[src/rtl/gc_pkg.sv]
// Shared constants and types for the GameCube controller input sampler.
package gc_pkg;

  localparam int unsigned BTN_START  = 11;
  localparam int unsigned BTN_Y      = 10;
  localparam int unsigned BTN_X      = 9;
  localparam int unsigned BTN_B      = 8;
  localparam int unsigned BTN_A      = 7;
  localparam int unsigned BTN_L      = 6;
  localparam int unsigned BTN_R      = 5;
  localparam int unsigned BTN_Z      = 4;
  localparam int unsigned BTN_DUP    = 3;
  localparam int unsigned BTN_DDOWN  = 2;
  localparam int unsigned BTN_DRIGHT = 1;
  localparam int unsigned BTN_DLEFT  = 0;

  typedef enum logic [1:0] {
    IDLE  = 2'd0,
    POLL  = 2'd1,
    WAIT  = 2'd2,
    LATCH = 2'd3
  } sampler_state_e;

  localparam logic [7:0] ORIGIN_MIN = 8'd64;
  localparam logic [7:0] ORIGIN_MAX = 8'd192;

  function automatic logic origin_ok(input logic [7:0] v);
    return (v >= ORIGIN_MIN) && (v <= ORIGIN_MAX);
  endfunction

endpackage

[src/rtl/gc_axis_center.sv]
// Centres one stick channel against its origin, saturates to +/-127 and applies the dead zone.
module gc_axis_center #(
  parameter int unsigned DEADZONE = 8
) (
  input  logic [7:0] raw_i,
  input  logic [7:0] origin_i,
  output logic [7:0] value_o
);

  localparam logic [8:0] DzLim = 9'(DEADZONE);

  logic signed [8:0] diff;
  logic signed [8:0] sat;
  logic        [8:0] mag;

  always_comb begin
    diff = $signed({1'b0, raw_i}) - $signed({1'b0, origin_i});
    if (diff > 9'sd127) begin
      sat = 9'sd127;
    end else if (diff < -9'sd127) begin
      sat = -9'sd127;
    end else begin
      sat = diff;
    end
    mag     = sat[8] ? 9'(-sat) : 9'(sat);
    value_o = (mag <= DzLim) ? 8'd0 : sat[7:0];
  end

endmodule

[src/rtl/gc_input_sampler.sv]
// Poll scheduler and snapshot/calibration stage for a GameCube controller.
// Optional GC_BTN_EDGE_EN adds a btn_pressed output of newly pressed buttons.
module gc_input_sampler
  import gc_pkg::*;
#(
  parameter int unsigned POLL_PERIOD = 16666,
  parameter int unsigned RESP_WINDOW = 500,
  parameter int unsigned DEADZONE    = 8
) (
  input  logic        usClock,
  input  logic        Reset,
  input  logic        recal,
  output logic        poll,
  input  logic [11:0] buttons_in,
  input  logic [7:0]  joyX_in,
  input  logic [7:0]  joyY_in,
  input  logic [7:0]  cstickX_in,
  input  logic [7:0]  cstickY_in,
  input  logic [7:0]  lButton_in,
  input  logic [7:0]  rButton_in,
  output logic        sample_valid,
  output logic [11:0] buttons,
  output logic [7:0]  joy_x,
  output logic [7:0]  joy_y,
  output logic [7:0]  cstick_x,
  output logic [7:0]  cstick_y,
  output logic [7:0]  l_analog,
  output logic [7:0]  r_analog,
  output logic        calibrated
`ifdef GC_BTN_EDGE_EN
  ,
  output logic [11:0] btn_pressed
`endif
);

  localparam int unsigned CntW = $clog2(POLL_PERIOD);
  localparam logic [CntW-1:0] CntLast = CntW'(POLL_PERIOD - 1);
  localparam logic [CntW-1:0] CntWin  = CntW'(RESP_WINDOW);

  logic [CntW-1:0] cnt_q, cnt_d;
  sampler_state_e  state_q, state_d;
  logic            poll_q, poll_d;
  logic            sv_q, sv_d;
  logic            cal_q, cal_d;
  logic            pend_q, pend_d;
  logic [11:0]     btn_q, btn_d;
  logic [7:0]      jx_q, jx_d, jy_q, jy_d, cx_q, cx_d, cy_q, cy_d, l_q, l_d, r_q, r_d;
  logic [7:0]      ojx_q, ojx_d, ojy_q, ojy_d, ocx_q, ocx_d, ocy_q, ocy_d;
  logic [7:0]      ol_q, ol_d, or_q, or_d;

  logic       latch, cap_ok;
  logic [7:0] jx_c, jy_c, cx_c, cy_c;
  logic [8:0] l_diff, r_diff;

  always_comb begin
    cnt_d = (cnt_q == CntLast) ? '0 : cnt_q + 1'b1;

    state_d = state_q;
    unique case (state_q)
      IDLE:    if (cnt_q == '0) state_d = POLL;
      POLL:    state_d = WAIT;
      WAIT:    if (cnt_q == CntWin) state_d = LATCH;
      LATCH:   state_d = IDLE;
      default: state_d = IDLE;
    endcase
    poll_d = (state_d == POLL);
  end

  // Origin capture: pending or same-cycle recal, and every stick origin must be plausible.
  always_comb begin
    latch  = (state_q == LATCH);
    cap_ok = latch && (pend_q || recal) &&
             origin_ok(joyX_in) && origin_ok(joyY_in) &&
             origin_ok(cstickX_in) && origin_ok(cstickY_in);

    ojx_d = cap_ok ? joyX_in    : ojx_q;
    ojy_d = cap_ok ? joyY_in    : ojy_q;
    ocx_d = cap_ok ? cstickX_in : ocx_q;
    ocy_d = cap_ok ? cstickY_in : ocy_q;
    ol_d  = cap_ok ? lButton_in : ol_q;
    or_d  = cap_ok ? rButton_in : or_q;

    cal_d = cal_q || cap_ok;
    if (cap_ok) begin
      pend_d = 1'b0;
    end else if (recal) begin
      pend_d = 1'b1;
    end else begin
      pend_d = pend_q;
    end
  end

  gc_axis_center #(.DEADZONE(DEADZONE)) u_center_jx (
    .raw_i(joyX_in), .origin_i(ojx_d), .value_o(jx_c)
  );
  gc_axis_center #(.DEADZONE(DEADZONE)) u_center_jy (
    .raw_i(joyY_in), .origin_i(ojy_d), .value_o(jy_c)
  );
  gc_axis_center #(.DEADZONE(DEADZONE)) u_center_cx (
    .raw_i(cstickX_in), .origin_i(ocx_d), .value_o(cx_c)
  );
  gc_axis_center #(.DEADZONE(DEADZONE)) u_center_cy (
    .raw_i(cstickY_in), .origin_i(ocy_d), .value_o(cy_c)
  );

  always_comb begin
    l_diff = {1'b0, lButton_in} - {1'b0, ol_d};
    r_diff = {1'b0, rButton_in} - {1'b0, or_d};

    sv_d  = latch;
    btn_d = btn_q;
    jx_d  = jx_q;
    jy_d  = jy_q;
    cx_d  = cx_q;
    cy_d  = cy_q;
    l_d   = l_q;
    r_d   = r_q;
    if (latch) begin
      btn_d = buttons_in;
      jx_d  = cal_d ? jx_c : 8'd0;
      jy_d  = cal_d ? jy_c : 8'd0;
      cx_d  = cal_d ? cx_c : 8'd0;
      cy_d  = cal_d ? cy_c : 8'd0;
      l_d   = (cal_d && !l_diff[8]) ? l_diff[7:0] : 8'd0;
      r_d   = (cal_d && !r_diff[8]) ? r_diff[7:0] : 8'd0;
    end
  end

  always_ff @(posedge usClock) begin
    if (Reset) begin
      cnt_q   <= '0;
      state_q <= IDLE;
      poll_q  <= 1'b0;
      sv_q    <= 1'b0;
      cal_q   <= 1'b0;
      pend_q  <= 1'b1;
      btn_q   <= '0;
      jx_q    <= '0;
      jy_q    <= '0;
      cx_q    <= '0;
      cy_q    <= '0;
      l_q     <= '0;
      r_q     <= '0;
      ojx_q   <= '0;
      ojy_q   <= '0;
      ocx_q   <= '0;
      ocy_q   <= '0;
      ol_q    <= '0;
      or_q    <= '0;
    end else begin
      cnt_q   <= cnt_d;
      state_q <= state_d;
      poll_q  <= poll_d;
      sv_q    <= sv_d;
      cal_q   <= cal_d;
      pend_q  <= pend_d;
      btn_q   <= btn_d;
      jx_q    <= jx_d;
      jy_q    <= jy_d;
      cx_q    <= cx_d;
      cy_q    <= cy_d;
      l_q     <= l_d;
      r_q     <= r_d;
      ojx_q   <= ojx_d;
      ojy_q   <= ojy_d;
      ocx_q   <= ocx_d;
      ocy_q   <= ocy_d;
      ol_q    <= ol_d;
      or_q    <= or_d;
    end
  end

  assign poll         = poll_q;
  assign sample_valid = sv_q;
  assign buttons      = btn_q;
  assign joy_x        = jx_q;
  assign joy_y        = jy_q;
  assign cstick_x     = cx_q;
  assign cstick_y     = cy_q;
  assign l_analog     = l_q;
  assign r_analog     = r_q;
  assign calibrated   = cal_q;

`ifdef GC_BTN_EDGE_EN
  // The latched buttons register doubles as the previous-snapshot value.
  logic [11:0] pressed_q, pressed_d;

  always_comb begin
    pressed_d = latch ? (buttons_in & ~btn_q) : 12'd0;
  end

  always_ff @(posedge usClock) begin
    if (Reset) begin
      pressed_q <= '0;
    end else begin
      pressed_q <= pressed_d;
    end
  end

  assign btn_pressed = pressed_q;
`endif

endmodule

[config.mk]
export PLATFORM = asap7
export DESIGN_NAME = gc_input_sampler
export DESIGN_NICKNAME = d
export VERILOG_FILES = /design/src/rtl/gc_pkg.sv /design/src/rtl/gc_axis_center.sv /design/src/rtl/gc_input_sampler.sv
export SDC_FILE = /design/constraint.sdc
export NUM_CORES = 1
export LEC_CHECK = 0
export BUFFER_PORTS_ARGS = -buffer_cell BUFx4_ASAP7_75t_R
export CORE_ASPECT_RATIO = 2
export CORE_MARGIN = 0.75
export CORE_UTILIZATION = 60
export CORNER = TC
export DETAILED_ROUTE_END_ITERATION = 6
export PLACE_DENSITY = 0.94
export SLEW_MARGIN = 10
export SYNTH_ARGS = -nofsm -noshare
export SYNTH_HDL_FRONTEND = slang
export SYNTH_SLANG_ARGS = --single-unit
[constraint.sdc]
# times in ps, capacitances in fF
create_clock -name usClock -period 1810 [get_ports usClock]
set_input_delay 362 -clock usClock [delete_from_list [all_inputs] [get_ports usClock]]
set_output_delay 362 -clock usClock [all_outputs]
set_load 2 [all_outputs]
# ---- Word level (Yosys, flattened, before mapping)
# Cells that the tools add are included.
dict set report classes {
  magnitude_cmp 20
  addsub 11
  n_eq_ne 6
  n_reduce_logical 19
  muxes 33
}
# op n
set op_table {}
lappend op_table {{2-to-1 mux 8 bit} 16}
lappend op_table {{2-to-1 mux 9 bit} 12}
lappend op_table {{subtractor 8 x 8 -> 9 bit} 6}
lappend op_table {{greater-than comparator 9 x 8 -> 1 bit (second input constant)} 4}
lappend op_table {{less-or-equal comparator 9 x 4 -> 1 bit (second input constant)} 4}
lappend op_table {{less-than comparator 9 x 8 -> 1 bit (second input constant)} 4}
lappend op_table {{negator 9 bit} 4}
lappend op_table {{>= comparator 8 x 7 -> 1 bit (second input constant)} 4}
lappend op_table {{less-or-equal comparator 8 bit (second input constant)} 4}
lappend op_table {{adder 15 x 1 -> 15 bit (second input constant)} 1}
lappend op_table {{equality test 15 bit (second input constant)} 1}
lappend op_table {{equality test 15 x 9 -> 1 bit (second input constant)} 1}
lappend op_table {{zero test 15 bit} 1}
lappend op_table {{logical AND 1 bit} 11}
lappend op_table {{case mux 2 bit (4 select lines)} 1}
lappend op_table {{equality test 2 x 1 -> 1 bit (second input constant)} 2}
lappend op_table {{equality test 2 bit (second input constant)} 2}
lappend op_table {{2-to-1 mux 2 bit} 2}
lappend op_table {{zero test 1 bit} 2}
lappend op_table {{zero test 2 bit} 1}
lappend op_table {{logical OR 1 bit} 2}
lappend op_table {{2-to-1 mux 1 bit} 2}
lappend op_table {{nonzero test 2 bit} 1}
lappend op_table {{OR reduction 2 bit} 1}
dict set report totals {
  regBits 129
  input_bits 63
  elab_cells 108
  output_inout_bits 63
}

# ---- Logic depth before layout (Yosys ltp)
# Gate-level depths: netlist of run 1.
dict set report depth {
  ltp_word 16
  mapped_depth 27
  mapped_depth_nobuf 22
}

# ---- Hierarchy
# A second synthesis of run 1 with hierarchy kept.
dict set report unflattened {
  hier_cells 1042
  area_unflattened_um2 131.366
}
# module cells_each instances area_each_um2
set by_module_without_submodules {}
lappend by_module_without_submodules {gc_input_sampler 634 1 85.060}
lappend by_module_without_submodules {gc_axis_center 102 4 11.577}

# ---- Least setup slack after synthesis of run 1
# Ideal clock, no wire load.
dict set report synth_timing {
  path_type {input to register}
  startpoint {input port cstickX_in[3]}
  endpoint {register cx_q[2], in the netlist cstick_x[2]}
  setup_ps 20.5
  path_slack_ps 681.7
  arrival_time_ps 1107.8
  cell_stages 25
  path_cell_list {BUFx6f OR4x1 OA211x2 NOR3x2 BUFx6f NAND2x2 BUFx6f BUFx2 BUFx2 AO21x1 FAx1 INVx1 OA21x2 OR3x1 AO222x2 AO32x1 AO21x1 FAx1 INVx1 FAx1 NAND2x1 OA21x2 INVx1 AOI22x1 AO32x1}
}
dict set report synth_between {
  elab_chain_cells 14
  elab_cells_between_ends 17
}
# item line_no
set synth_lines {}
lappend synth_lines {{from (decl)} gc_input_sampler.sv:17} ;# input logic [7:0] cstickX_in,
lappend synth_lines {{>= comparator 8 x 7 -> 1 bit / less-or-equal comparator 8 bit (equally long branches)} gc_pkg.sv:28} ;# return (v >= ORIGIN_MIN) && (v <= ORIGIN_MAX);
lappend synth_lines {{logical AND 1 bit} gc_pkg.sv:28}
lappend synth_lines {{logical AND 1 bit} gc_input_sampler.sv:73} ;# origin_ok(joyX_in) && origin_ok(joyY_in) &&
lappend synth_lines {{logical AND 1 bit} gc_input_sampler.sv:74} ;# origin_ok(cstickX_in) && origin_ok(cstickY_in);
lappend synth_lines {{2-to-1 mux 8 bit} gc_input_sampler.sv:78} ;# ocx_d = cap_ok ? cstickX_in : ocx_q;
lappend synth_lines {{subtractor 8 x 8 -> 9 bit} gc_axis_center.sv:17} ;# diff = $signed({1'b0, raw_i}) - $signed({1'b0, origin_i});
lappend synth_lines {{less-than comparator 9 x 8 -> 1 bit} gc_axis_center.sv:20} ;# end else if (diff < -9'sd127) begin
lappend synth_lines {{2-to-1 mux 9 bit} gc_axis_center.sv:20}
lappend synth_lines {{2-to-1 mux 9 bit} gc_axis_center.sv:18} ;# if (diff > 9'sd127) begin
lappend synth_lines {{negator 9 bit} gc_axis_center.sv:25} ;# mag = sat[8] ? 9'(-sat) : 9'(sat);
lappend synth_lines {{2-to-1 mux 9 bit} gc_axis_center.sv:25}
lappend synth_lines {{less-or-equal comparator 9 x 4 -> 1 bit} gc_axis_center.sv:26} ;# value_o = (mag <= DzLim) ? 8'd0 : sat[7:0];
lappend synth_lines {{2-to-1 mux 8 bit} gc_axis_center.sv:26}
lappend synth_lines {{2-to-1 mux 8 bit *} gc_input_sampler.sv:122} ;# cx_d = cal_d ? cx_c : 8'd0;
lappend synth_lines {{to (signal assigned)} gc_input_sampler.sv:140} ;# cx_q <= '0;
lappend synth_lines {{to (signal assigned)} gc_input_sampler.sv:160} ;# cx_q <= cx_d;
lappend synth_lines {{to (decl)} gc_input_sampler.sv:47} ;# logic [7:0] jx_q, jx_d, jy_q, jy_d, cx_q, cx_d, cy_q, cy_d, l_q, l_d, r_q, r_d;
# Every way passes the cells marked *; elsewhere a longest branch is shown, timed or not.
# A chain may end at the register's enable or synchronous reset.

# ---- Worst setup path in the final report of run 1
dict set report layout_timing {
  startpoint {input port cstickX_in[3]}
  endpoint {register cx_q[0], in the netlist cstick_x[0]}
}
# The elaborated chain is that of the path after synthesis.

==> results of run 1 <==
## worst max-delay path, cell delays in order
cell	delay, ps
BUFx4	30
OR4x1	39
OA211x2	40
NOR3x2	49
NAND2x2	56
BUFx6f	47
AO21x1	58
FAx1	41
INVx1	36
OA21x2	35
OR3x1	33
AO222x2	40
AO32x1	31
AO21x1	26
FAx1	22
INVx1	18
FAx1	116
NAND2x1	48
OA21x2	33
AND2x2	25
AOI22x1	17
AO32x1	33
## metrics by stage
| step | setup WS [ps] | util, % | hold WS [ps] | area, sq um |
|---|---|---|---|---|
| CTS | 629.7 | 71.80 | 52.41 | 129.7 |
| global placement | 582.7 | 68.26 | 51.71 | 123.3 |
| floorplan | 681.7 | - | 50.50 | 109.9 |
| detailed placement | 561.8 | 68.26 | 52.29 | 123.3 |
| global route | 570.8 | 71.80 | 53.89 | 129.7 |
| finish | 578.3 | 71.80 | 52.09 | 129.7 |
## kinds of logic after synthesis
logic type | synth area share [%]
compound gates | 25.85
xor+xnor | 6.273
fa+ha+maj | 5.716
buf+inv | 7.905
flops | 34.22
simple gates | 20.04
## area by class of cell
type	count	area [sq um]	share of cell area, %
repair buffers	127	12.99	10.02
inverters	114	5.001	3.856
clock buffers	26	5.832	4.496
multi-input cells	564	63.63	49.06
flip-flops and latches	129	37.62	29.00
well taps	140	4.082	3.147
clock inverters	6	0.5540	0.4272
## cell usage in the layout, fill, tap and decap left out, types with 6 or more instances in the layout
| cell | Yosys | final |
|---|---|---|
| OAI21x1 | 14 | 14 |
| XNOR2x2 | 22 | 22 |
| DFFHQNx1 | 129 | 129 |
| NOR2x1 | 48 | 48 |
| NAND2x1 | 52 | 52 |
| AND2x2 | 33 | 33 |
| OR3x1 | 22 | 22 |
| OR4x1 | 7 | 7 |
| BUFx4 | 0 | 126 |
| AND4x1 | 7 | 7 |
| MAJx2 | 9 | 9 |
| OR2x2 | 29 | 29 |
| XOR2x2 | 21 | 21 |
| AO21x1 | 70 | 70 |
| OR5x1 | 6 | 6 |
| AO22x1 | 19 | 19 |
| AND3x1 | 22 | 22 |
| BUFx10 | 0 | 18 |
| OA211x2 | 35 | 35 |
| FAx1 | 25 | 25 |
| INVx1 | 114 | 113 |
| OA21x2 | 30 | 30 |
| AOI21x1 | 8 | 8 |
| OAI22x1 | 11 | 11 |
| AO32x1 | 41 | 41 |
## routing by layer
| layer | global-route usage, % | up-vias | routed length, microns |
|---|---|---|---|
| M2 | 21.28 | 4373 | 632 |
| M1 | - | 3104 | - |
| M3 | 29.94 | 479 | 1347 |
| M7 | 0 | - | 0 |
| M4 | 2.840 | 123 | 185 |
| M5 | 4.824 | 0 | 115 |
| M6 | 0 | 0 | 0 |
## worst min path at each step
stage                            from          end  slack [ps]
after floorplan              joy_x[5]     joy_x[5]          51
after global placement       joy_x[5]     joy_x[5]          52
after detailed placement     joy_y[3]     joy_y[3]          52
after CTS                 cstick_y[0]  cstick_y[0]          52
after global routing      cstick_y[0]  cstick_y[0]          54
final                     cstick_y[0]  cstick_y[0]          52
## power by group through the flow
stage          Combinational (mW)  Sequential, mW  Clock [mW]
3_3_place_gp               0.0259          0.0896           0
5_1_grt                    0.0274          0.0868       0.109
6_report                   0.0265          0.0869       0.106
4_1_cts                    0.0263          0.0870       0.107
2_1_floorplan              0.0192          0.0895           0
3_5_place_dp               0.0262          0.0896           0
==> metrics.json, run 1 <==
{
  "tritoncts_num_sinks": {"value": 129},
  "pwr-share-comb": {"value": 12.1, "unit": "%"},
  "timing.setup.critical_path_class": {"value": "in -> reg"},
  "ff2ff_path_depth": {"value": 22},
  "nNetsFinal": {"value": 1041},
  "slew_hr": {"value": 22.56, "unit": "%"},
  "post-cts-setup-buffers": {"value": 0},
  "grt_setup_unrepaired": {"value": "no"},
  "timing.critical_path.from": {"value": "cstickX_in[3]"},
  "vias_per_cell": {"value": 7.305},
  "outcome": {"value": "completed"},
  "hold_depth": {"value": 1},
  "ys_async_sr_fraction": {"value": 0, "unit": "%"},
  "drive_above_1_share": {"value": 37.06, "unit": "%"},
  "largest_reg_flops": {"value": 15},
  "timing.final.crit_share": {"value": 68.05, "unit": "%"},
  "rows": {"value": 70},
  "min-delay-path-class": {"value": "reg -> reg"},
  "grt_use_total": {"value": 12.33, "unit": "%"},
  "critPathLaunchType": {"value": "input pin"},
  "grt_first_pass_wirelength": {"value": 3648, "unit": "microns"},
  "drc_errors": {"value": 0},
  "most_instantiated_library_cell_after_synthesis": {"value": "DFFHQNx1"},
  "die_area": {"value": 228.5, "unit": "sq um"},
  "cts_made_buffers": {"value": 17},
  "clock_path_buffers": {"value": 2},
  "p_total": {"value": 219.8, "unit": "uW"},
  "initial_utilization": {"value": 60.86, "unit": "%"},
  "syn-mean-instance-area": {"value": 0.1290, "unit": "sq um"},
  "synth_area_leaders": {"value": "DFFHQNx1, AO21x1, FAx1, INVx1, AO32x1"},
  "cts_root_buf": {"value": "BUFx4"},
  "power.share.sequential": {"value": 39.6, "unit": "%"},
  "cp-endpoint": {"value": "cstick_x[0]"},
  "report.final.slew_viol_count": {"value": 0},
  "post-dp-hpwl": {"value": 1704, "unit": "microns"},
  "io_buffer_count": {"value": 125},
  "detail_route.wirelength": {"value": 2280, "unit": "microns"},
  "tightestPinTransition": {"value": 247.8, "unit": "ps"},
  "core_area": {"value": 180.6, "unit": "sq um"},
  "setup_total_negative_slack": {"value": 0, "unit": "ps"},
  "post_synthesis_net_count": {"value": 940},
  "synth.lib_cells_used.distinct": {"value": 42},
  "mappedNetlistArea": {"value": 109.9, "unit": "sq um"},
  "post_layout_nonfiller_instances": {"value": 1106},
  "timing.rr.end": {"value": "cstick_x[0]"},
  "globalRoute.totalOverflow": {"value": 0},
  "h-tree-depth": {"value": 4},
  "cts_tree": {"value": "built"},
  "swShare": {"value": 23.32, "unit": "%"},
  "synth-seq-cells": {"value": 129},
  "die_width": {"value": 11.07, "unit": "microns"},
  "number_of_global_route_vias_before_repair": {"value": 7899},
  "ff2ff_setup_slack": {"value": 772, "unit": "ps"},
  "antenna_cells": {"value": 0},
  "critical_path_maximum_fanout": {"value": 78},
  "achievable_frequency": {"value": 0.8119, "unit": "GHz"},
  "leakage": {"value": 124.8, "unit": "nW"},
  "clock_power_share": {"value": 48.4, "unit": "%"},
  "synthDominantCellAreaShare": {"value": 34.22, "unit": "%"},
  "synthDominantAreaCellType": {"value": "DFFHQNx1"},
  "gp_routability_congestion": {"value": 0.5869},
  "min_period": {"value": 1232, "unit": "ps"},
  "pwr_density_cell": {"value": 1694, "unit": "mW/mm^2"},
  "wl_per_cell": {"value": 2.061, "unit": "microns"},
  "vias": {"value": 8079},
  "design.portCount": {"value": 126},
  "synth_top_flop_cell": {"value": "DFFHQNx1"},
  "timing.critical_path.required": {"value": 1882, "unit": "ps"},
  "final-setup-viol-count": {"value": 0},
  "worst_setup_hold_path_clk_slew": {"value": 15, "unit": "ps"},
  "crit_path_capture_type": {"value": "flip-flop"},
  "total_placed_cells_including_tap_cells": {"value": 1074},
  "grt_max_degree": {"value": 79},
  "die_h": {"value": 20.64, "unit": "microns"},
  "layout.filler_cells": {"value": 867},
  "worst_clock_skew": {"value": 6.306, "unit": "ps"},
  "power.ir.vdd_worst": {"value": 0.001238, "unit": "V"},
  "maxCapViolCount": {"value": 0},
  "final_antenna_net_count": {"value": 0},
  "drt_iter0_drc": {"value": 175},
  "clk-insertion-delay-late": {"value": 85, "unit": "ps"},
  "most_flops_register": {"value": "cnt_q"},
  "yosysWarnings": {"value": 1},
  "areaGrowthSynthToFinish": {"value": 17.98, "unit": "%"},
  "ctsResizeCount": {"value": 0},
  "postSynthCellCount": {"value": 852},
  "switching_power": {"value": 51.25, "unit": "uW"},
  "internal_power": {"value": 168.4, "unit": "uW"},
  "timing.rr.start": {"value": "state_q[1]"},
  "timing.critical_path.arrival": {"value": 1303, "unit": "ps"},
  "hold_violations": {"value": 0},
  "cts-hold-fix-buffers": {"value": 0},
  "synth_seq_area_share": {"value": 34.22, "unit": "%"},
  "synth.cells.most_frequent": {"value": "DFFHQNx1, INVx1, AO21x1"},
  "dr_pass1_iterations": {"value": 4}
}
Note: power is estimated with default switching activity, not from simulation.
==> run 2: changes to the inputs <==
--- a/config.mk
+++ b/config.mk
@@ -5,13 +5,14 @@
 export SDC_FILE = /design/constraint.sdc
 export NUM_CORES = 1
 export LEC_CHECK = 0
+export ABC_AREA = 1
 export BUFFER_PORTS_ARGS = -buffer_cell BUFx4_ASAP7_75t_R
 export CORE_ASPECT_RATIO = 2
 export CORE_MARGIN = 0.75
-export CORE_UTILIZATION = 60
+export CORE_UTILIZATION = 53
 export CORNER = TC
 export DETAILED_ROUTE_END_ITERATION = 6
-export PLACE_DENSITY = 0.94
+export PLACE_DENSITY = 0.89
 export SLEW_MARGIN = 10
 export SYNTH_ARGS = -nofsm -noshare
 export SYNTH_HDL_FRONTEND = slang
==> constraint.sdc (replaced) <==
# times in ps, capacitances in fF
create_clock -name usClock -period 1040 [get_ports usClock]
set_input_delay 208 -clock usClock [delete_from_list [all_inputs] [get_ports usClock]]
set_output_delay 208 -clock usClock [all_outputs]
set_load 2 [all_outputs]
==> metrics.json, run 2 <==
{
  "final-setup-viol-count": {"value": 0, "change": "unchanged"},
  "rows": {"value": 76, "change": "+8.6%"},
  "cts_tree": {"value": "built"},
  "total_placed_cells_including_tap_cells": {"value": 1234, "change": "+15%"},
  "postSynthCellCount": {"value": 984, "change": "+15%"},
  "areaGrowthSynthToFinish": {"value": 18.78, "unit": "%"},
  "layout.cells.most_common": {"value": "INVx1"},
  "layout.filler_cells": {"value": 1089, "change": "+26%"},
  "synthDominantCellAreaShare": {"value": 32.67, "unit": "%", "change": "-1.5 points"},
  "mappedNetlistArea": {"value": 115.1, "unit": "sq um", "change": "+4.7%"},
  "drive_above_1_share": {"value": 25.76, "unit": "%", "change": "-11 points"},
  "synthDominantAreaCellType": {"value": "DFFHQNx1"},
  "count_of_buffer_and_inverter_cells_on_the_critical_path": {"value": 6, "change": "+2"},
  "post_layout_nonfiller_instances": {"value": 1266, "change": "+14%"},
  "min_period": {"value": 876.6, "unit": "ps"},
  "timing.rr.start": {"value": "state_q[0]"},
  "cts_root_buf": {"value": "BUFx4"},
  "grt_setup_unrepaired": {"value": "no"},
  "drc_errors": {"value": 0, "change": "unchanged"},
  "synth_top_flop_cell": {"value": "DFFHQNx1"},
  "hold_depth": {"value": 1, "change": "unchanged"},
  "gp_routability_congestion": {"value": 0.5983, "change": "+1.9%"},
  "grt_max_degree": {"value": 48, "change": "-39%"},
  "synth-seq-cells": {"value": 129, "change": "unchanged"},
  "critical_path_maximum_fanout": {"value": 26, "change": "-67%"},
  "core_area": {"value": 212.8, "unit": "sq um", "change": "+18%"},
  "io_buffer_count": {"value": 125, "change": "unchanged"},
  "design.portCount": {"value": 126, "change": "unchanged"},
  "timing.rr.end": {"value": "cstick_y[2]"},
  "synth.cells.most_frequent": {"value": "INVx1, DFFHQNx1, NOR2x1"},
  "cts-hold-fix-buffers": {"value": 0, "change": "unchanged"},
  "synth.lib_cells_used.distinct": {"value": 43, "change": "+2.4%"},
  "timing.critical_path.arrival": {"value": 948, "unit": "ps", "change": "-355 ps"},
  "slowest_stage_delay_cp": {"value": 83, "unit": "ps", "change": "-32 ps"},
  "yosysWarnings": {"value": 1, "change": "unchanged"},
  "worst_hold_startpoint": {"value": "cstick_y[1]"},
  "pwr_density_cell": {"value": 2707, "unit": "mW/mm^2", "change": "+60%"},
  "post_synthesis_net_count": {"value": 1072, "change": "+14%"},
  "critPathTopFamily": {"value": "simple AND/OR/NAND/NOR gates"},
  "number_of_global_route_vias_before_repair": {"value": 8350, "change": "+5.7%"},
  "dr_pass1_iterations": {"value": 4, "change": "unchanged"},
  "slew_hr": {"value": 57.40, "unit": "%", "change": "+35 points"},
  "most_instantiated_library_cell_after_synthesis": {"value": "INVx1"},
  "holdPathEnd": {"value": "cstick_y[1]"},
  "die_area": {"value": 266.4, "unit": "sq um", "change": "+17%"},
  "timing.setup.critical_path_class": {"value": "in -> reg"},
  "tritoncts_num_sinks": {"value": 129, "change": "unchanged"},
  "layout.cells.most_common_list": {"value": "INVx1, DFFHQNx1, BUFx4"},
  "antenna_cells": {"value": 0, "change": "unchanged"},
  "die_h": {"value": 22.34, "unit": "microns", "change": "+8.2%"},
  "syn-mean-instance-area": {"value": 0.1170, "unit": "sq um", "change": "-9.3%"},
  "timing.critical_path.required": {"value": 1112, "unit": "ps", "change": "-770 ps"},
  "clk-insertion-delay-late": {"value": 87, "unit": "ps", "change": "+2 ps"},
  "vias": {"value": 8272, "change": "+2.4%"},
  "critPathLaunchType": {"value": "input pin"},
  "slowest_stage_cell_on_the_critical_path": {"value": "FAx1"},
  "ys_async_sr_fraction": {"value": 0, "unit": "%", "change": "unchanged"},
  "h-tree-depth": {"value": 4, "change": "unchanged"},
  "largest_reg_flops": {"value": 15, "change": "unchanged"},
  "worst_clock_skew": {"value": 6.384, "unit": "ps", "change": "+0.07836 ps"},
  "setup_total_negative_slack": {"value": 0, "unit": "ps", "change": "unchanged"},
  "maxCapViolCount": {"value": 0, "change": "unchanged"},
  "achievable_frequency": {"value": 1.141, "unit": "GHz"},
  "grt_use_total": {"value": 11.24, "unit": "%", "change": "-1.1 points"},
  "grt_first_pass_wirelength": {"value": 3788, "unit": "microns", "change": "+3.8%"},
  "crit_path_capture_type": {"value": "flip-flop"},
  "drt_iter0_drc": {"value": 91, "change": "-48%"},
  "min-delay-path-class": {"value": "reg -> reg"},
  "wl_per_cell": {"value": 1.846, "unit": "microns", "change": "-10%"},
  "post-cts-setup-buffers": {"value": 0, "change": "unchanged"},
  "most_flops_register": {"value": "cnt_q"},
  "clock_path_buffers": {"value": 2, "change": "unchanged"},
  "timing.critical_path.mode_cell": {"value": "INVx1"},
  "detail_route.wirelength": {"value": 2337, "unit": "microns", "change": "+2.5%"},
  "report.final.slew_viol_count": {"value": 0, "change": "unchanged"},
  "ff2ff_setup_slack": {"value": 234, "unit": "ps", "change": "-538 ps"},
  "outcome": {"value": "completed"},
  "ff2ff_path_depth": {"value": 25, "change": "+14%"},
  "timing.final.crit_share": {"value": 84.29, "unit": "%"},
  "synth_area_leaders": {"value": "DFFHQNx1, INVx1, NOR2x1, NAND2x1, OAI21x1"},
  "globalRoute.totalOverflow": {"value": 0, "change": "unchanged"},
  "tightestPinTransition": {"value": 136.3, "unit": "ps", "change": "-111.5 ps"},
  "final_antenna_net_count": {"value": 0, "change": "unchanged"},
  "cts_made_buffers": {"value": 17, "change": "unchanged"},
  "initial_utilization": {"value": 54.12, "unit": "%", "change": "-6.7 points"},
  "synth_seq_area_share": {"value": 32.67, "unit": "%", "change": "-1.5 points"},
  "post-dp-hpwl": {"value": 1841, "unit": "microns", "change": "+8.0%"},
  "vias_per_cell": {"value": 6.534, "change": "-11%"},
  "leakage": {"value": 128.1, "unit": "nW", "change": "+2.6%"},
  "power.ir.vdd_worst": {"value": 0.001857, "unit": "V", "change": "+50%"},
  "worst_setup_hold_path_clk_slew": {"value": 16, "unit": "ps", "change": "about the same"},
  "nNetsFinal": {"value": 1189, "change": "+14%"},
  "hold_violations": {"value": 0, "change": "unchanged"},
  "die_width": {"value": 11.92, "unit": "microns", "change": "+7.7%"},
  "ctsResizeCount": {"value": 0, "change": "unchanged"}
}
[run 2: cell types whose count changed after synthesis, moves of 11 or more]
cell     change
AND3x1      +21
AO32x1      -24
AOI21x1     +14
INVx1       +97
NAND2x1     +35
NOR2x1      +44
OA211x2     -17
OA21x2      -12
OAI21x1     +46
OR2x2       -28
XNOR2x2     -19
XOR2x2      -11
[run 2: layer usage]
metal  track usage [%]  up-vias  routed length, microns
M3               26.67      419                    1356
M2               19.68     4403                     676
M6                   0        0                       0
M4               2.741      119                     185
M5               4.682        2                     119
M1                   -     3329                       -
M7                   0        -                       0
[run 2: worst reg2reg max path: cells and delay by family, from the launching register on]
| family | cells | stage delay [ps] |
|---|---|---|
| AND/OR/NAND/NOR | 11 | 303 |
| adder cells (fa/ha/maj) | 5 | 220 |
| AO/OA/AOI/OAI | 6 | 141 |
| flip-flops | 1 | 71 |
| buffers and inverters | 3 | 52 |
[run 2: worst max path at each step]
stage	to	depth (start not counted)	slack, ps	from
6_report	cstick_y[2]	26	163	joyY_in[5]
5_1_grt	cstick_y[1]	26	135	joyY_in[5]
4_1_cts	cstick_y[2]	26	166	joyY_in[5]
3_5_place_dp	cstick_y[3]	26	85	joyY_in[5]
3_3_place_gp	cstick_y[2]	26	97	joyY_in[5]
2_1_floorplan	cstick_x[1]	28	102	cstickX_in[3]
[run 2: cell families after synthesis]
kind of cell	Yosys count	synth area share, %
and+or+nand+nor	327	26.97
xor gates and xnor gates	14	1.963
DFF	129	32.67
adders and majority gates	31	5.116
AOI/OAI and AO/OA	232	22.27
buffers and inverters	251	11.00
[run 2: power breakdown]
group / internal, mW / switching (mW) / leakage [nW] / total [mW]
Sequential: 0.149 / 0.00100 / 28.2 / 0.150
Combinational: 0.0197 / 0.0286 / 91.3 / 0.0484
Clock: 0.0996 / 0.0721 / 8.50 / 0.172
[run 2: area by class of cell]
class | count | area, sq um | share of cell area (%)
Timing Repair Buffer | 133 | 13.46 | 9.840
Sequential cell | 129 | 37.62 | 27.51
Tap cell | 152 | 4.432 | 3.241
Inverter | 216 | 9.535 | 6.972
Clock inverter | 11 | 2.304 | 1.684
Clock buffer | 21 | 4.564 | 3.337
Multi-Input combinational cell | 604 | 64.85 | 47.42
[run 2: stage by stage]
step	power (mW)	hold slack, ps	util (%)	instance area, sq um	worst slack [ps]
2_1_floorplan	0.1903	51.15	-	115.1	101.8
3_3_place_gp	0.2025	53.01	61.05	129.9	96.53
3_5_place_dp	0.2031	52.39	61.05	129.9	84.63
4_1_cts	0.3713	53.45	64.28	136.8	165.8
5_1_grt	0.3786	55.54	64.28	136.8	135.3
6_report	0.3702	53.51	64.28	136.8	163.4
==> run 3: changes to the inputs <==
==> constraint.sdc (replaced) <==
# times in ps, capacitances in fF
create_clock -name usClock -period 757 [get_ports usClock]
set_input_delay 151.4 -clock usClock [delete_from_list [all_inputs] [get_ports usClock]]
set_output_delay 151.4 -clock usClock [all_outputs]
set_load 2 [all_outputs]
==> metrics.json, run 3 (synthesis results as in run 2) <==
{
  "cts_made_buffers": {"value": 17, "change": "unchanged"},
  "design.portCount": {"value": 126, "change": "unchanged"},
  "min-delay-path-class": {"value": "reg -> reg"},
  "areaGrowthSynthToFinish": {"value": 24.66, "unit": "%"},
  "nNetsFinal": {"value": 1264, "change": "+6.3%"},
  "dr_pass1_iterations": {"value": 4, "change": "unchanged"},
  "final-setup-viol-count": {"value": 0, "change": "unchanged"},
  "h-tree-depth": {"value": 4, "change": "unchanged"},
  "critPathLaunchType": {"value": "input pin"},
  "swShare": {"value": 25.84, "unit": "%", "change": "-1.6 points"},
  "crit_path_capture_type": {"value": "flip-flop"},
  "die_h": {"value": 22.34, "unit": "microns", "change": "unchanged"},
  "number_of_global_route_vias_before_repair": {"value": 8539, "change": "+2.3%"},
  "min_period": {"value": 704.9, "unit": "ps"},
  "cp-endpoint": {"value": "cstick_y[3]"},
  "post-cts-setup-buffers": {"value": 0, "change": "unchanged"},
  "pwr-share-comb": {"value": 14.4, "unit": "%", "change": "+1.3 points"},
  "ctsResizeCount": {"value": 0, "change": "unchanged"},
  "vias": {"value": 8574, "change": "+3.7%"},
  "slowest_stage_delay_cp": {"value": 58, "unit": "ps", "change": "-26 ps"},
  "vias_per_cell": {"value": 6.394, "change": "-2.1%"},
  "drc_errors": {"value": 0, "change": "unchanged"},
  "timing.setup.critical_path_class": {"value": "in -> reg"},
  "detail_route.wirelength": {"value": 2335, "unit": "microns", "change": "about the same"},
  "outcome": {"value": "completed"},
  "die_width": {"value": 11.92, "unit": "microns", "change": "unchanged"},
  "maxCapViolCount": {"value": 0, "change": "unchanged"},
  "pwr_density_cell": {"value": 3644, "unit": "mW/mm^2", "change": "+35%"},
  "power.share.sequential": {"value": 39.5, "unit": "%", "change": "-1.0 points"},
  "achievable_frequency": {"value": 1.419, "unit": "GHz"},
  "timing.final.crit_share": {"value": 93.12, "unit": "%"},
  "switching_power": {"value": 135.2, "unit": "uW", "change": "+33%"},
  "post-dp-hpwl": {"value": 1897, "unit": "microns", "change": "+3.0%"},
  "gp_routability_congestion": {"value": 0.5993, "change": "+0.17%"},
  "utilization": {"value": 67.46, "unit": "%", "change": "+3.2 points"},
  "antenna_cells": {"value": 0, "change": "unchanged"},
  "timing.rr.start": {"value": "state_q[0]"},
  "design_area": {"value": 143.5, "unit": "sq um", "change": "+4.9%"},
  "cts_root_buf": {"value": "BUFx4"},
  "detailedPlace.worstSlack": {"value": -19.21, "unit": "ps", "change": "-103.8 ps"},
  "worst_clock_skew": {"value": 5.784, "unit": "ps", "change": "-0.6002 ps"},
  "layout.cells.most_common": {"value": "INVx1"},
  "most_flops_register": {"value": "cnt_q"},
  "initial_utilization": {"value": 54.12, "unit": "%", "change": "unchanged"},
  "die_area": {"value": 266.4, "unit": "sq um", "change": "unchanged"},
  "timing.critical_path.from": {"value": "cstickX_in[1]"},
  "core_area": {"value": 212.8, "unit": "sq um", "change": "unchanged"},
  "cts_tree": {"value": "built"},
  "grt_first_pass_wirelength": {"value": 3814, "unit": "microns", "change": "+0.69%"},
  "slew_hr": {"value": 50.14, "unit": "%", "change": "-7.3 points"},
  "layout.filler_cells": {"value": 1048, "change": "-3.8%"},
  "report.final.slew_viol_count": {"value": 0, "change": "unchanged"},
  "largest_reg_flops": {"value": 15, "change": "unchanged"},
  "setup_slack": {"value": 52.11, "unit": "ps", "change": "-111.3 ps"},
  "io_buffer_count": {"value": 125, "change": "unchanged"},
  "critPathTopFamily": {"value": "simple AND/OR/NAND/NOR gates"},
  "cts-hold-fix-buffers": {"value": 0, "change": "unchanged"},
  "slowest_stage_cell_on_the_critical_path": {"value": "FAx1"},
  "p_total": {"value": 523.0, "unit": "uW", "change": "+41%"},
  "grt_setup_unrepaired": {"value": "no"},
  "tritoncts_num_sinks": {"value": 129, "change": "unchanged"},
  "rows": {"value": 76, "change": "unchanged"},
  "layout.cells.most_common_list": {"value": "INVx1, DFFHQNx1, BUFx4"},
  "tightestPinTransition": {"value": 159.6, "unit": "ps", "change": "+23.24 ps"},
  "timing.critical_path.required": {"value": 826, "unit": "ps", "change": "-286 ps"},
  "clock_path_buffers": {"value": 2, "change": "unchanged"},
  "grt_max_degree": {"value": 48, "change": "unchanged"},
  "ff2ff_path_depth": {"value": 25, "change": "unchanged"},
  "timing.critical_path.arrival": {"value": 774, "unit": "ps", "change": "-175 ps"},
  "timing.rr.end": {"value": "cstick_y[3]"},
  "critical_path_cell_count": {"value": 26, "change": "unchanged"},
  "regArea": {"value": 37.62, "unit": "sq um", "change": "unchanged"},
  "clk-insertion-delay-late": {"value": 86, "unit": "ps", "change": "about the same"},
  "ff2ff_setup_slack": {"value": 57, "unit": "ps", "change": "-177 ps"},
  "multiInputGateArea": {"value": 65.14, "unit": "sq um", "change": "+0.45%"},
  "count_of_buffer_and_inverter_cells_on_the_critical_path": {"value": 5, "change": "-1"},
  "hold_violations": {"value": 0, "change": "unchanged"},
  "final_antenna_net_count": {"value": 0, "change": "unchanged"},
  "clock_power_share": {"value": 46.1, "unit": "%", "change": "-0.3 points"},
  "internal_power": {"value": 387.7, "unit": "uW", "change": "+44%"},
  "grt_use_total": {"value": 11.17, "unit": "%", "change": "-0.073 points"},
  "timing.critical_path.mode_cell": {"value": "NAND2x1"},
  "globalRoute.totalOverflow": {"value": 0, "change": "unchanged"},
  "worst_setup_hold_path_clk_slew": {"value": 15, "unit": "ps", "change": "about the same"},
  "wl_per_cell": {"value": 1.741, "unit": "microns", "change": "-5.7%"},
  "power.ir.vdd_worst": {"value": 0.003059, "unit": "V", "change": "+65%"},
  "drt_iter0_drc": {"value": 137, "change": "+51%"},
  "drive_above_1_share": {"value": 31.46, "unit": "%", "change": "+5.7 points"},
  "critical_path_maximum_fanout": {"value": 5, "change": "-81%"},
  "cell_area_reported_after_detailed_placement": {"value": 136.9, "unit": "sq um", "change": "+5.4%"},
  "leakage": {"value": 139.8, "unit": "nW", "change": "+9.1%"}
}
## run 3: cell count changes in the layout (fill, tap and decap cells not counted), sizes merged
cell     change
CKINVDC      -2
INV          -1
BUF         +78
## run 3: how the worst min path moves through the flow
| stage | start | end | slack [ps] | depth (start not counted) |
|---|---|---|---|---|
| after floorplan | cstick_y[5] | cstick_y[5] | 51 | 1 |
| after detailed placement | cstick_y[1] | cstick_y[1] | 53 | 1 |
| after global placement | cstick_y[4] | cstick_y[4] | 53 | 1 |
| after global routing | cstick_y[1] | cstick_y[1] | 55 | 1 |
| after CTS | cstick_y[1] | cstick_y[1] | 54 | 1 |
| final | cstick_y[1] | cstick_y[1] | 53 | 1 |
## run 3: power groups by stage
stage | Combinational, mW | Sequential [mW] | Clock (mW)
after floorplan | 0.0490 | 0.213 | 0
after global placement | 0.0745 | 0.213 | 0
after detailed placement | 0.0752 | 0.213 | 0
after CTS | 0.0756 | 0.206 | 0.243
after global routing | 0.0788 | 0.206 | 0.251
final | 0.0754 | 0.206 | 0.241
## run 3: per-layer routing
layer	vias up	global-route usage [%]	part of all wire (%)	routed length, microns
M2	4595	20.08	29	678
M3	401	26.63	58	1364
M5	0	3.902	4.5	105
M7	-	0	0	0
M4	98	2.756	8.0	186
M1	3480	-	-	-
M6	0	0	0	0
## run 3: cell type report
cell class	count	area share (%)
multi-input combinational	604	45.39
sequential	129	26.21
timing repair buffer	208	13.95
inverter	216	6.745
clock buffer	24	3.576
tap	152	3.088
clock inverter	8	1.046
## run 3: metrics by stage
| step | hold slack (ps) | cells | setup TNS (ps) |
|---|---|---|---|
| finish | 53.20 | 1341 | 0 |
| global route | 54.96 | 1341 | 0 |
| floorplan | 51.19 | 984 | -793.9 |
| CTS | 53.67 | 1341 | 0 |
| detailed placement | 53.08 | 1309 | -111.5 |
| global placement | 53.02 | 1309 | -8.269 |
